`config.mk`:
```
export PLATFORM = asap7
export DESIGN_NAME = dplca_txop_table
export DESIGN_NICKNAME = d
export VERILOG_FILES = /design/src/rtl/dplca_pkg.sv /design/src/rtl/dplca_free_txop_pick.sv /design/src/rtl/dplca_txop_table.sv
export SDC_FILE = /design/constraint.sdc
export NUM_CORES = 1
export LEC_CHECK = 0
export ABC_CLOCK_PERIOD_IN_PS = 380
export BUFFER_PORTS_ARGS = -buffer_cell BUFx3_ASAP7_75t_R
export CAP_MARGIN = 20
export CORE_ASPECT_RATIO = 2
export CORE_MARGIN = 0.75
export CORE_UTILIZATION = 35
export CORNER = TC
export CTS_BUF_LIST = BUFx2_ASAP7_75t_R
export DETAILED_ROUTE_END_ITERATION = 16
export PLACE_DENSITY = 0.58
export SLEW_MARGIN = 10
export SYNTH_ARGS = -nofsm -noshare
export SYNTH_HDL_FRONTEND = slang
export SYNTH_SLANG_ARGS = --single-unit
export TNS_END_PERCENT = 20
```
`constraint.sdc`:
```
# times in ps, capacitances in fF
create_clock -name clk -period 380 [get_ports clk]
set_input_delay 57 -clock clk [delete_from_list [all_inputs] [get_ports clk]]
set_output_delay 57 -clock clk [all_outputs]
set_load 1 [all_outputs]
```
`src/rtl/dplca_pkg.sv`:
```
// Shared constants, FSM encoding and sizing helpers for the DPLCA TXOP occupancy table.
// Optional statistics output is enabled with `define DPLCA_TXOP_STATS_EN.
package dplca_pkg;

  localparam int DEF_ID_W = 8;
  localparam int COORD_ID = 0;

  localparam logic [0:0] ST_IDLE     = 1'b0;
  localparam logic [0:0] ST_CLEARING = 1'b1;

  function automatic int AGING_W(input int aging_cycles);
    return $clog2(aging_cycles + 1);
  endfunction

endpackage

```
`src/rtl/dplca_free_txop_pick.sv`:
```
// Combinational lowest-free TXOP finder; the coordinator ID is never offered.
module dplca_free_txop_pick
  import dplca_pkg::*;
#(
  parameter int NODE_CNT = 32,
  parameter int ID_W     = DEF_ID_W
) (
  input  logic [NODE_CNT-1:0] claimed,
  input  logic [ID_W-1:0]     limit,
  output logic                free_valid,
  output logic [ID_W-1:0]     free_txop
);

  // Scan downwards so the lowest qualifying ID is the last one assigned.
  always_comb begin
    free_valid = 1'b0;
    free_txop  = '0;
    for (int i = NODE_CNT - 1; i > COORD_ID; i--) begin
      if (!claimed[i] && (ID_W'(i) < limit)) begin
        free_valid = 1'b1;
        free_txop  = ID_W'(i);
      end
    end
  end

endmodule

```
`src/rtl/dplca_txop_table.sv`:
```
// DPLCA TXOP occupancy table: records active TXOPs, ages them on BEACON, answers claim queries.
// Define DPLCA_TXOP_STATS_EN to add the claimed_count output.
module dplca_txop_table
  import dplca_pkg::*;
#(
  parameter int NODE_CNT     = 32,
  parameter int AGING_CYCLES = 8,
  parameter int ID_W         = DEF_ID_W
) (
  input  logic            clk,
  input  logic            reset,
  input  logic            beacon,
  input  logic            txop_end,
  input  logic [ID_W-1:0] txop_id,
  input  logic            txop_active,
  input  logic [ID_W-1:0] plca_node_count,
  input  logic            clear_req,
  output logic            clear_done,
  output logic            busy,
  input  logic            query_valid,
  input  logic [ID_W-1:0] query_id,
  output logic            claim_valid,
  output logic            claiming,
  output logic            max_claim,
  output logic            free_valid,
  output logic [ID_W-1:0] free_txop
`ifdef DPLCA_TXOP_STATS_EN
  ,
  output logic [ID_W-1:0] claimed_count
`endif
);

  localparam int AW    = AGING_W(AGING_CYCLES);
  localparam int PTR_W = (NODE_CNT > 1) ? $clog2(NODE_CNT) : 1;
  localparam logic [PTR_W-1:0] PTR_LAST = PTR_W'(NODE_CNT - 1);

  logic [AW-1:0]     cnt_q [NODE_CNT];
  logic [AW-1:0]     cnt_d [NODE_CNT];
  logic [NODE_CNT-1:0] claimed;

  logic [0:0]        state_q, state_d;
  logic [PTR_W-1:0]  ptr_q, ptr_d;
  logic              armed_q, armed_d;
  logic              clear_done_q, clear_done_d;
  logic              claim_valid_q, claiming_q, claiming_d;
  logic              max_claim_q, free_valid_q;
  logic [ID_W-1:0]   free_txop_q;
  logic              pick_valid;
  logic [ID_W-1:0]   pick_txop;

  genvar gi;
  generate
    for (gi = 0; gi < NODE_CNT; gi++) begin : g_claimed
      assign claimed[gi] = (cnt_q[gi] != '0);
    end
  endgenerate

  // Clear sequencer; armed_q blocks a held clear_req from restarting a finished clear.
  always_comb begin
    state_d      = state_q;
    ptr_d        = ptr_q;
    armed_d      = armed_q;
    clear_done_d = 1'b0;
    if (!clear_req) armed_d = 1'b1;
    case (state_q)
      ST_IDLE: begin
        if (clear_req && armed_q) begin
          state_d = ST_CLEARING;
          ptr_d   = '0;
          armed_d = 1'b0;
        end
      end
      ST_CLEARING: begin
        ptr_d = ptr_q + 1'b1;
        if (ptr_q == PTR_LAST) begin
          state_d      = ST_IDLE;
          ptr_d        = '0;
          clear_done_d = 1'b1;
        end
      end
      default: state_d = ST_IDLE;
    endcase
  end

  // Table next state: a fresh activity load overrides the beacon decrement.
  always_comb begin
    for (int i = 0; i < NODE_CNT; i++) begin
      cnt_d[i] = cnt_q[i];
      if (state_q == ST_CLEARING) begin
        if (ptr_q == PTR_W'(i)) cnt_d[i] = '0;
      end else begin
        if (beacon && (cnt_q[i] != '0)) cnt_d[i] = cnt_q[i] - 1'b1;
        if (txop_end && txop_active && (txop_id == ID_W'(i))) cnt_d[i] = AW'(AGING_CYCLES);
      end
    end
  end

  always_comb begin
    claiming_d = 1'b0;
    for (int i = 0; i < NODE_CNT; i++) begin
      if (query_valid && (query_id == ID_W'(i))) claiming_d = claimed[i];
    end
  end

  dplca_free_txop_pick #(
    .NODE_CNT (NODE_CNT),
    .ID_W     (ID_W)
  ) u_pick (
    .claimed    (claimed),
    .limit      (plca_node_count),
    .free_valid (pick_valid),
    .free_txop  (pick_txop)
  );

  always_ff @(posedge clk) begin
    if (reset) begin
      for (int i = 0; i < NODE_CNT; i++) cnt_q[i] <= '0;
      state_q       <= ST_IDLE;
      ptr_q         <= '0;
      armed_q       <= 1'b1;
      clear_done_q  <= 1'b0;
      claim_valid_q <= 1'b0;
      claiming_q    <= 1'b0;
      max_claim_q   <= 1'b0;
      free_valid_q  <= 1'b0;
      free_txop_q   <= '0;
    end else begin
      for (int i = 0; i < NODE_CNT; i++) cnt_q[i] <= cnt_d[i];
      state_q       <= state_d;
      ptr_q         <= ptr_d;
      armed_q       <= armed_d;
      clear_done_q  <= clear_done_d;
      claim_valid_q <= query_valid;
      claiming_q    <= claiming_d;
      max_claim_q   <= !pick_valid;
      free_valid_q  <= pick_valid;
      free_txop_q   <= pick_txop;
    end
  end

  assign clear_done  = clear_done_q;
  assign busy        = (state_q == ST_CLEARING);
  assign claim_valid = claim_valid_q;
  assign claiming    = claiming_q;
  assign max_claim   = max_claim_q;
  assign free_valid  = free_valid_q;
  assign free_txop   = free_txop_q;

`ifdef DPLCA_TXOP_STATS_EN
  logic [ID_W-1:0] claimed_count_q, claimed_count_d;

  always_comb begin
    claimed_count_d = '0;
    for (int i = COORD_ID + 1; i < NODE_CNT; i++) begin
      claimed_count_d = claimed_count_d + ID_W'(claimed[i]);
    end
  end

  always_ff @(posedge clk) begin
    if (reset) claimed_count_q <= '0;
    else       claimed_count_q <= claimed_count_d;
  end

  assign claimed_count = claimed_count_q;
`endif

endmodule
```
Word level (Yosys, flattened, before mapping)

Memory sizes are Yosys's and may differ from the RTL's.
Index checks and enable logic that the tools add are counted.

Register bits after elaboration: 20
Bits in read-only memories: 0
Bits in latches: 0
Output and inout bits: 14
Input bits: 31
Bits in writable memories: 128
Memories kept: 1
Logic and storage cells: 675

Order comparisons: 31
$add $sub $neg: 33
Equal/unequal tests: 94
Muxes and demuxes: 267
Shift-type cells: 0
$mul: 0
Bitwise gates (word level): 33
Reductions and logical operators: 202
Div/mod/pow operators: 0

Memory list:

| name  | words | bits a word | rd ports | clocked after memory_dff | write ports | line                   | RTL |
|---|---|---|---|---|---|---|---|
| cnt_q | 32    | 4           | 32       | 0                        | 32          | dplca_txop_table.sv:37 | `logic [AW-1:0] cnt_q [NODE_CNT];` |

Operators by type and width:

| cell                                                                   | count |
|---|---|
| 4-bit 2-to-1 mux                                                       | 168 |
| 8-bit by 5-bit equality test with 1-bit output (second input constant) | 32 |
| 1-bit logical AND                                                      | 129 |
| 8-bit by 4-bit equality test with 1-bit output (second input constant) | 16 |
| 5-bit by 8-bit < comparator with 1-bit output (first input constant)   | 16 |
| 4-bit nonzero test                                                     | 32 |
| 4-bit by 1-bit subtractor with 4-bit output (second input constant)    | 32 |
| 5-bit 2-to-1 mux                                                       | 18 |
| 5-bit equality test (second input constant)                            | 16 |
| 1-bit 2-to-1 mux                                                       | 73 |
| 8-bit by 3-bit equality test with 1-bit output (second input constant) | 8 |
| 4-bit by 8-bit < comparator with 1-bit output (first input constant)   | 8 |
| 5-bit by 4-bit equality test with 1-bit output (second input constant) | 8 |
| 8-bit by 2-bit equality test with 1-bit output (second input constant) | 4 |
| 1-bit logical NOT                                                      | 32 |
| 3-bit by 8-bit < comparator with 1-bit output (first input constant)   | 4 |
| 1-bit bitwise OR                                                       | 32 |
| 31-bit OR reduction                                                    | 1 |
| 5-bit by 3-bit equality test with 1-bit output (second input constant) | 4 |
| 8-bit by 1-bit equality test with 1-bit output (second input constant) | 2 |
| 8-bit logical NOT                                                      | 2 |
| 2-bit by 8-bit < comparator with 1-bit output (first input constant)   | 2 |
| 16-bit OR reduction                                                    | 1 |
| 3-bit 2-to-1 mux                                                       | 4 |
| other kinds (13)                                                       | 16 |

Longest topological paths before layout

Gate-level depths: netlist of run 1.
An unclocked memory read counts as a cell.

Depth in word-level cells: 36
Gate-level depth with buffers: 11

Modules after synthesis

A second synthesis of run 1 with hierarchy kept.

Cells, all modules: 1,281
Area, all modules: 148.774 um2

Modules (own cells, without submodules):

| module               | cells an instance | seq. area each (um2) | instances | area each (um2) |
|---|---|---|---|---|
| dplca_txop_table     | 1,124             | 43.157               | 1         | 134.355 |
| dplca_free_txop_pick | 157               | 0.000                | 1         | 14.420 |

Least setup slack after synthesis of run 1

OpenSTA, ideal clock, no wires.

Path type: in2reg
Start: input port plca_node_count[5]
End: register max_claim_q (netlist: max_claim)
Required time: 365.2 ps
Buffers on the path: 2
Stages on the path: 11
Arrival: 359.1 ps
Setup slack: 6.1 ps
Library setup time: 14.8 ps
Cell sequence: OR3x1 -> BUFx6f -> BUFx12f -> OR3x1 -> AO21x1 -> NAND2x1 -> AND2x2 -> AND3x1 -> AND3x2 -> AND4x1 -> AND2x4

Cells in the longest elaborated chain, start to end: 34

RTL lines:

| item                                          | line                       | RTL |
|---|---|---|
| start: declaration                            | dplca_txop_table.sv:16     | `input logic [ID_W-1:0] plca_node_count,` |
| 5-bit by 8-bit < comparator with 1-bit output | dplca_free_txop_pick.sv:19 | `if (!claimed[i] && (ID_W'(i) < limit)) begin` |
| 1-bit logical AND                             | dplca_free_txop_pick.sv:19 |  |
| 1-bit 2-to-1 mux (30 in series)               | dplca_free_txop_pick.sv:19 |  |
| 1-bit 2-to-1 mux (*)                          | dplca_free_txop_pick.sv:19 |  |
| 1-bit logical NOT (*)                         | dplca_txop_table.sv:135    | `max_claim_q <= !pick_valid;` |
| end signal: assignment                        | dplca_txop_table.sv:135    |  |
| end: declaration                              | dplca_txop_table.sv:46     | `logic max_claim_q, free_valid_q;` |

Mark *: on every way between the ends. The rest lies on a longest branch, timed or not.
A chain may end at the register's enable or synchronous reset.

==> run summary, run 1 <==
Outcome -> completed
Final-report hold violation count -> 0
Synth Register Bits -> 145
Combinational share of power -> 0.498
Hold crit path type -> primary input to register
WL/cell -> 2.319 µm
DPL Wire Length -> 2.805 mm
Kind of critical path -> register to register
Antenna cell count -> 0
CP Launch Type -> register
GRT Overall Usage -> 0.09345
Final worst slack -> 27.24 ps
Peak supply drop -> 0.002552 V
Top cells by area, synth -> DFFHQNx1 (29%), OA21x2 (8.9%), AO21x1 (8.0%)
CTS tree -> done
Core area -> 411.1 µm²
Max transition margin -> 0.6836
Count of cell types in the netlist -> 35
Worst hold path depth -> 4
Total Wirelength -> 3.655 mm
Primary FF master, synth -> DFFHQNx1
Least-Margin Pin Slew -> 101.3 ps
Leak -> 147.0 nW
Synthesized area -> 145.2 µm²
Max cap viols -> 0
Syn Inst Count -> 1267
Clock Pin Slew Worst Setup and Hold Paths -> 46 ps
Grt ovf -> 0
Peak Freq -> 2835 MHz
Die Ht -> 30.30 µm
Num CTS Buffers -> 17
Flop-to-flop setup slack -> 27 ps
P per Cell Area -> 11100 nW/µm²
Yosys warns -> 1
Hold Path End -> cnt_q[1][23]$_SDFFE_PP0P_
Die area -> 481.8 µm²
# rows -> 106
DRT iter0 DRCs -> 241
Pint -> 1.066 mW
Crit path max-delay family -> simple AND/OR/NAND/NOR gates
Post-DRT Antenna Nets -> 0
Minimum clock period -> 352.8 ps
Worst path required time -> 459 ps
Reg2reg end -> free_txop[0]$_SDFF_PP0_
Arrival @ worst endpoint -> 432 ps
Non-Filler Instances -> 1576
Area Growth Syn to Fin -> 10.76%
Io pins -> 45
Clk network pwr share -> 0.140
Switching pwr -> 0.7181 mW
Via Count -> 11557
Final Net Count -> 1382
Crit-path slowest cell -> DFFHQNx1
Sequential share of power -> 0.362
Worst R2R Path Depth -> 9
Share of cells above drive strength 1 -> 0.3365
Crit path max fanout -> 4
Final setup viols -> 0
RSZ-0062 raised after global routing -> no
Post-Route Skew -> 9.818 ps
Post-place setup slack -> -1.380 ps
Hold Path Origin -> txop_id[1]
Later-pin clock latency in the skew report -> 94 ps
Vias/cell -> 7.333
Initial Util -> 0.3531
Sw Share -> 0.4024
Crit Reg-Reg Startpoint -> cnt_q[1][54]$_SDFFE_PP0P_
Top-count cell post-synth -> DFFHQNx1
CTS root buf -> BUFx2
Largest net degree at the start of global routing -> 64
Pre-Repair DR Iteration Count -> 4
Crit path buf inv count -> 0
First-pass GRT wire length -> 5.603 mm
Fillers -> 2161
Clock sink count -> 145
Syn avg cell area -> 0.1146 µm²
Max Buffers Root-to-Sink -> 2
Htree depth -> 4
Fin. max-slew vios -> 0
Max incr delay on CP -> 71 ps
Worst Setup End Kind -> register
I/O Buffers -> 41
Synth top area share -> 0.2913
Residual DRC count -> 0
Placed cells -> 1535
Synth top cells by count -> DFFHQNx1 (145), AO21x1 (133), OA21x2 (127)
Final RePlAce weighted congestion -> 0.5925
Synth area leader -> DFFHQNx1
Power Total -> 1.785 mW
Register area share after synthesis -> 0.2913
Vias in the first global route -> 10840
Final period utilization -> 0.9283
Final hold slack -> 13.47 ps
Die width -> 15.90 µm
Cell Chain, Critical Path -> AND4x1 > OA21x2 > AO21x1 > AO21x1 > AND5x1 > OR5x1 > AND5x1 > OA211x2 > OA211x2
Share of flip-flops with an asynchronous set or reset -> 0
-- per-layer routing --
layer	vias to the layer above	GRT usage	routed length, µm
M7	-	0	0
M6	0	0	0
M5	0	0.02492	87
M4	52	0.01310	187
M3	464	0.2274	2155
M2	6408	0.1781	1224
M1	4633	-	-
-- registers in the layout (all words and copies together), names as in the netlist --
signal       flops
armed_q          1
busy             1
claim_valid      1
claiming         1
clear_done       1
cnt_q          128
free_txop        5
free_valid       1
max_claim        1
ptr_q            5
-- stage by stage --
step                utilization  instance area [µm²]  TNS, ps
finish                   0.3911                160.8        0
detailed placement       0.3829                157.4   -1.380
global placement         0.3829                157.4  -0.6767
floorplan                     -                145.2        0
global route             0.3911                160.8        0
CTS                      0.3901                160.4        0
-- worst reg2reg max path, stage delays in order, from the launching register on --
cell and delay (ps):
DFFHQNx1 71, AND4x1 47, OA21x2 29, AO21x1 16, AO21x1 18, AND5x1 41
OR5x1 24, AND5x1 40, OA211x2 27, OA211x2 26
-- kinds of logic (layout without fill, tap and decap cells) --
kind of cell | after synthesis | count (layout) | synth area share
AO/OA/AOI/OAI | 441 | 441 | 0.3310
AND/OR/NAND/NOR | 493 | 493 | 0.3058
buffers and inverters | 186 | 281 | 0.07051
flip-flops | 145 | 145 | 0.2913
XOR/XNOR | 1 | 1 | 0.001105
other | 1 | 3 | 0.0003013
-- worst max-delay path by stage --
| stage | startpoint | end | slack [ps] | cells past startpoint |
|---|---|---|---|---|
| floorplan | plca_node_count[5] | max_claim$_SDFF_PP0_ | 6 | 11 |
| global placement | plca_node_count[5] | free_txop[0]$_SDFF_PP0_ | -0.7 | 11 |
| detailed placement | plca_node_count[5] | free_txop[0]$_SDFF_PP0_ | -1 | 11 |
| CTS | busy$_SDFF_PP0_ | busy | 0.08 | 3 |
| global route | cnt_q[1][54]$_SDFFE_PP0P_ | free_txop[0]$_SDFF_PP0_ | 17 | 9 |
| finish | cnt_q[1][54]$_SDFFE_PP0P_ | free_txop[0]$_SDFF_PP0_ | 27 | 9 |
-- layout make-up --
class / instances / area [µm²] / area share
clock buffers: 19 / 1.385 / 0.008615
clock inverters: 13 / 1.283 / 0.007980
inverters: 123 / 5.424 / 0.03374
multi-input cells: 935 / 92.60 / 0.5759
flip-flops and latches: 145 / 42.31 / 0.2632
well taps: 212 / 6.182 / 0.03845
tie cells: 3 / 0.1312 / 0.0008162
repair buffers: 126 / 11.46 / 0.07128
-- power by group through the flow --
| stage | logic [mW] | clock network [mW] | registers, mW |
|---|---|---|---|
| 2_1_floorplan | 0.706 | 0 | 0.662 |
| 3_3_place_gp | 0.875 | 0 | 0.668 |
| 3_5_place_dp | 0.880 | 0 | 0.668 |
| 4_1_cts | 0.883 | 0.256 | 0.647 |
| 5_1_grt | 0.927 | 0.270 | 0.651 |
| 6_report | 0.889 | 0.250 | 0.645 |
-- timing repair --
action | 4_1_cts | 5_1_grt
setup endpoints to repair | 0 | 1
setup buffers | 0 | 3
hold buffers | 4 | 2
endpoints found under the hold margin | 3 | 2
gates resized for setup | 0 | 0
-- cell usage in the layout (no fill, tap or decap), drive strengths merged, types with 4 or more instances in the layout --
cell type / netlist / final
DFFHQN: 145 / 145
BUF: 63 / 145
INV: 123 / 135
AO21: 133 / 133
OA21: 127 / 127
NAND2: 104 / 104
NOR2: 80 / 80
AND3: 80 / 80
AND2: 79 / 79
OR3: 58 / 58
OA211: 39 / 39
AND4: 36 / 36
OAI21: 35 / 35
OR2: 34 / 34
AOI21: 29 / 29
OAI22: 28 / 28
AOI211: 14 / 14
OR4: 11 / 11
AO32: 10 / 10
OA22: 9 / 9
AO221: 6 / 6
OA33: 6 / 6
AND5: 5 / 5
AO22: 4 / 4
Note: power is estimated with default switching activity, not from simulation.
==> inputs of run 2 (changes only) <==
ABC_CLOCK_PERIOD_IN_PS = 320   (was 380)
clock period = 320 ps   (was 380 ps; I/O delays follow)
==> run summary, run 2 (synthesis results as in run 1) <==
Outcome -> finished, violations left
Failing checks -> setup timing
Largest net degree at the start of global routing -> 31
Worst R2R Path Depth -> 9
RSZ-0062 raised after global routing -> yes
Final-report hold violation count -> 0
First-pass GRT wire length -> 6.007 mm
Top reg by flops -> cnt_q
Clock sink count -> 145
Gr busiest metal -> M3
Post-DRT Antenna Nets -> 0
Fillers -> 2198
Non-Filler Instances -> 1760
Die Ht -> 30.30 µm
Final RePlAce weighted congestion -> 0.6260
Max cap viols -> 0
Flop-to-flop setup slack -> -14 ps
Final worst slack -> -14.35 ps
Crit path top cell by count -> OA211x2
GR Layer Usage M4 -> 0.01669
P per Cell Area -> 12910 nW/µm²
Placed cells -> 1708
Share of cells above drive strength 1 -> 0.4186
Core area -> 411.1 µm²
Kind of critical path -> register to register
CP Launch Type -> register
Most common cell after layout, fill and taps aside -> BUFx3
Cell Chain, Critical Path -> AND4x2 > OA21x2 > OR2x2 > OA22x2 > AND5x2 > OR5x1 > AND5x1 > OA211x2 > OA211x2
Total Wirelength -> 3.914 mm
Least-Margin Pin Slew -> 88.40 ps
Hold Path End -> ptr_q[3]$_SDFFE_PP0P_
Die width -> 15.90 µm
Io pins -> 45
Num CTS Buffers -> 17
Grt ovf -> 0
Vias/cell -> 7.130
Crit Reg-Reg Startpoint -> cnt_q[1][38]$_SDFFE_PP0P_
Pre-Repair DR Iteration Count -> 4
Arrival @ worst endpoint -> 416 ps
Htree depth -> 4
Worst hold path depth -> 3
# rows -> 106
Worst Setup End Kind -> register
Initial Util -> 0.3531
Largest register FFs -> 128
Max Buffers Root-to-Sink -> 2
Area Growth Syn to Fin -> 22.26%
Antenna cell count -> 0
Vias in the first global route -> 11927
Via Count -> 12549
Final period utilization -> 1.045
CTS tree -> done
GR Util M3 -> 0.2390
Max incr delay on CP -> 62 ps
Final setup viols -> 1
Reg area -> 42.31 µm²
I/O Buffers -> 41
Max transition margin -> 0.7238
Commonest non-fill, non-tap cells in the layout -> BUFx3 (280), DFFHQNx1 (144), AO21x1 (133)
DRT iter0 DRCs -> 267
Leak -> 176.2 nW
WL/cell -> 2.224 µm
CTS root buf -> BUFx2
DPL Wire Length -> 3.072 mm
Hold crit path type -> primary input to register
M2 GRT Util -> 0.1871
Minimum clock period -> 334.3 ps
Die area -> 481.8 µm²
Final Net Count -> 1566
Peak supply drop -> 0.003159 V
Clock Pin Slew Worst Setup and Hold Paths -> 46 ps
Hold Path Origin -> reset
Later-pin clock latency in the skew report -> 93 ps
Crit-path slowest cell -> DFFHQNx1
Final hold slack -> 11.69 ps
Multi-input gate area -> 92.87 µm²
Residual DRC count -> 0
Reg2reg end -> free_txop[0]$_SDFF_PP0_
Worst path required time -> 402 ps
GRT Overall Usage -> 0.1003
Fin. max-slew vios -> 0
Crit path max fanout -> 3
Peak Freq -> 2991 MHz
Post-Route Skew -> 9.673 ps
==> run 2: cell types whose count changed in the layout (fill, tap and decap cells not counted), sizes merged <==
cell and delta:
CKINVDC -1, BUF +183, INV +2
==> run 2: power breakdown <==
part | internal [mW] | switching (mW) | total, mW
clock | 0.0710 | 0.210 | 0.281
sequential | 0.676 | 0.0571 | 0.734
combinational | 0.661 | 0.615 | 1.28
total | 1.41 | 0.883 | 2.29
==> run 2: critical path, delay by kind of cell (launching register included) <==
| kind | cells | cell delay (ps) |
|---|---|---|
| DFF | 1 | 62 |
| AOI/OAI and AO/OA | 4 | 102 |
| and+or+nand+nor | 5 | 161 |
==> run 2: final cells by class <==
type / instances / area share
Tie cell: 3 / 0.0007394
Sequential cell: 145 / 0.2384
Clock buffer: 18 / 0.007394
Timing Repair Buffer: 310 / 0.1591
Tap cell: 212 / 0.03483
Multi-Input combinational cell: 935 / 0.5233
Inverter: 123 / 0.03081
Clock inverter: 14 / 0.005340
==> run 2: how the worst max path moves through the flow <==
stage / startpoint / to / slack (ps) / cells after the start
after floorplan: plca_node_count[5] / max_claim$_SDFF_PP0_ / -45 / 11
after global placement: plca_node_count[5] / free_txop[0]$_SDFF_PP0_ / -45 / 11
after detailed placement: plca_node_count[5] / free_txop[0]$_SDFF_PP0_ / -47 / 11
after CTS: cnt_q[1][52]$_SDFFE_PP0P_ / free_txop[0]$_SDFF_PP0_ / -13 / 9
after global routing: cnt_q[1][37]$_SDFFE_PP0P_ / free_txop[0]$_SDFF_PP0_ / -20 / 9
final: cnt_q[1][38]$_SDFFE_PP0P_ / free_txop[0]$_SDFF_PP0_ / -14 / 9
==> run 2: timing repair <==
item,4_1_cts,5_1_grt
gates cloned,0,0
setup endpoints to repair,4,10
gates resized for setup,7,3
pin swaps,7,11
setup buffers,4,5
endpoints found under the hold margin,15,2
hold buffers,9,2
==> run 2: per-stage QoR <==
stage	setup TNS (ps)	power (mW)	cell area (µm²)	util	setup slack (ps)
after floorplan	-196.4	1.625	145.3	-	-44.71
after global placement	-414.3	2.004	173.1	0.4212	-45.42
after detailed placement	-476.2	2.009	173.1	0.4212	-46.63
after CTS	-15.87	2.288	176.7	0.4298	-12.64
after global routing	-44.06	2.375	177.5	0.4317	-19.76
final	-14.35	2.291	177.5	0.4317	-14.35
==> run 2: per-layer routing <==
| metal | vias up | wire length, µm | share of wire |
|---|---|---|---|
| M7 | - | 0 | 0 |
| M6 | 0 | 0 | 0 |
| M5 | 0 | 156 | 0.040 |
| M4 | 79 | 244 | 0.062 |
| M3 | 515 | 2223 | 0.57 |
| M2 | 6954 | 1290 | 0.33 |
| M1 | 5001 | - | - |
==> inputs of run 3 (changes only) <==
ABC_CLOCK_PERIOD_IN_PS = not set   (was 320)
PLACE_DENSITY = 0.56   (was 0.58)
RECOVER_POWER = 100   (was not set)
clock period = 380 ps   (was 320 ps; I/O delays follow)
==> run summary, run 3 (synthesis results as in run 1) <==
GRT Overall Usage -> 0.09525
Post-Route Skew -> 10.75 ps
CP Launch Type -> register
Max transition margin -> 0.5024
Setup repair bufs after CTS -> 0
Least-Margin Pin Slew -> 159.2 ps
Worst Setup End Kind -> register
Crit-path slowest cell -> DFFHQNx1
Residual DRC count -> 0
Placed cells -> 1527
Core area -> 411.1 µm²
Peak supply drop -> 0.002480 V
Count of hold buffers inserted by post-cts repair -> 4
Clock sink count -> 145
Max cap viols -> 0
Top reg by flops -> cnt_q
First-pass GRT wire length -> 5.693 mm
Largest net degree at the start of global routing -> 67
Sw Share -> 0.4019
Via Count -> 11659
Total Wirelength -> 3.735 mm
Final worst slack -> 12.79 ps
Worst path required time -> 457 ps
Clk network pwr share -> 0.136
Post-cts gate resize count -> 0
Io pins -> 45
Commonest non-fill, non-tap cells in the layout -> DFFHQNx1 (144), AO21x1 (133), OA21x2 (127)
Worst hold path depth -> 4
Design Area, Final -> 159.0 µm²
# rows -> 106
Final period utilization -> 0.9664
Sequential share of power -> 0.365
Die Ht -> 30.30 µm
DRT iter0 DRCs -> 282
Pint -> 1.055 mW
Fin. max-slew vios -> 0
WL/cell -> 2.388 µm
RSZ-0062 raised after global routing -> no
Antenna cell count -> 0
Most common cell after layout, fill and taps aside -> DFFHQNx1
Final RePlAce weighted congestion -> 0.5783
Crit path max fanout -> 4
Vias/cell -> 7.455
Final-report hold violation count -> 0
Multi-input gate area -> 92.60 µm²
Outcome -> completed
Vias in the first global route -> 10869
Initial Util -> 0.3531
Share of cells above drive strength 1 -> 0.3291
Max Buffers Root-to-Sink -> 2
Core Util, Final -> 0.3867
Minimum clock period -> 367.2 ps
Setup_tns -> 0 ps
Hold crit path type -> primary input to register
Later-pin clock latency in the skew report -> 94 ps
Largest register FFs -> 128
Arrival @ worst endpoint -> 444 ps
Leak -> 143.7 nW
Switching pwr -> 0.7089 mW
Grt ovf -> 0
Worst R2R Path Depth -> 9
Die width -> 15.90 µm
P per Cell Area -> 11100 nW/µm²
Die area -> 481.8 µm²
Fillers -> 2196
Combinational share of power -> 0.498
Power Total -> 1.764 mW
CTS tree -> done
Max incr delay on CP -> 73 ps
Kind of critical path -> register to register
Htree depth -> 4
Area Growth Syn to Fin -> 9.522%
Final setup viols -> 0
Post-place setup slack -> 3.333 ps
DPL Wire Length -> 2.824 mm
Peak Freq -> 2723 MHz
Clock Pin Slew Worst Setup and Hold Paths -> 47 ps
I/O Buffers -> 41
Reg area -> 42.31 µm²
CTS root buf -> BUFx2
Pre-Repair DR Iteration Count -> 4
Post-DRT Antenna Nets -> 0
Num CTS Buffers -> 17
Final Net Count -> 1370
Final hold slack -> 11.34 ps
DP Area -> 156.6 µm²
Non-Filler Instances -> 1564
Cell Chain, Critical Path -> AND4x1 > OA21x2 > AO21x1 > AO21x1 > AND5x1 > OR5x1 > AND5x1 > OA211x2 > OA211x2
run 3: cell types whose count changed in the layout (fill, tap and decap cells not counted), sizes merged:
cell and change:
BUF -194, INV -2
run 3: routing by layer:
layer / track usage / vias up / wire (µm)
M1: - / 4609 / -
M2: 0.1783 / 6523 / 1244
M3: 0.2279 / 461 / 2154
M4: 0.01703 / 66 / 209
M5: 0.03055 / 0 / 128
M6: 0 / 0 / 0
M7: 0 / - / 0
run 3: worst max-delay path, delay by kind of cell, from the launching register on:
| kind | cells | cell delay (ps) |
|---|---|---|
| DFF | 1 | 73 |
| and+or+nand+nor | 4 | 159 |
| AOI/OAI and AO/OA | 5 | 117 |
run 3: area by class of cell:
class	count	share of cell area
tie cells	3	0.0008254
well taps	212	0.03888
clock buffers	20	0.009171
multi-input cells	935	0.5824
flip-flops and latches	145	0.2661
inverters	123	0.03393
clock inverters	12	0.005503
repair buffers	114	0.06310
run 3: power by group through the flow:
| stage | Clock (mW) | Combinational [mW] | Sequential (mW) |
|---|---|---|---|
| 6_report | 0.241 | 0.879 | 0.644 |
| 2_1_floorplan | 0 | 0.706 | 0.662 |
| 3_3_place_gp | 0 | 0.878 | 0.666 |
| 3_5_place_dp | 0 | 0.881 | 0.666 |
| 5_1_grt | 0.259 | 0.921 | 0.650 |
| 4_1_cts | 0.245 | 0.885 | 0.644 |
run 3: final timing paths:
kind	from	endpoint	slack, ps
worst max-delay path	cnt_q[1][54]$_SDFFE_PP0P_	free_txop[0]$_SDFF_PP0_	13
worst min register to register	cnt_q[0][14]$_SDFFE_PP0P_	cnt_q[0][14]$_SDFFE_PP0P_	61
worst min-delay path	query_valid	claim_valid$_SDFF_PP0_	11
worst max register to register	cnt_q[1][54]$_SDFFE_PP0P_	free_txop[0]$_SDFF_PP0_	13
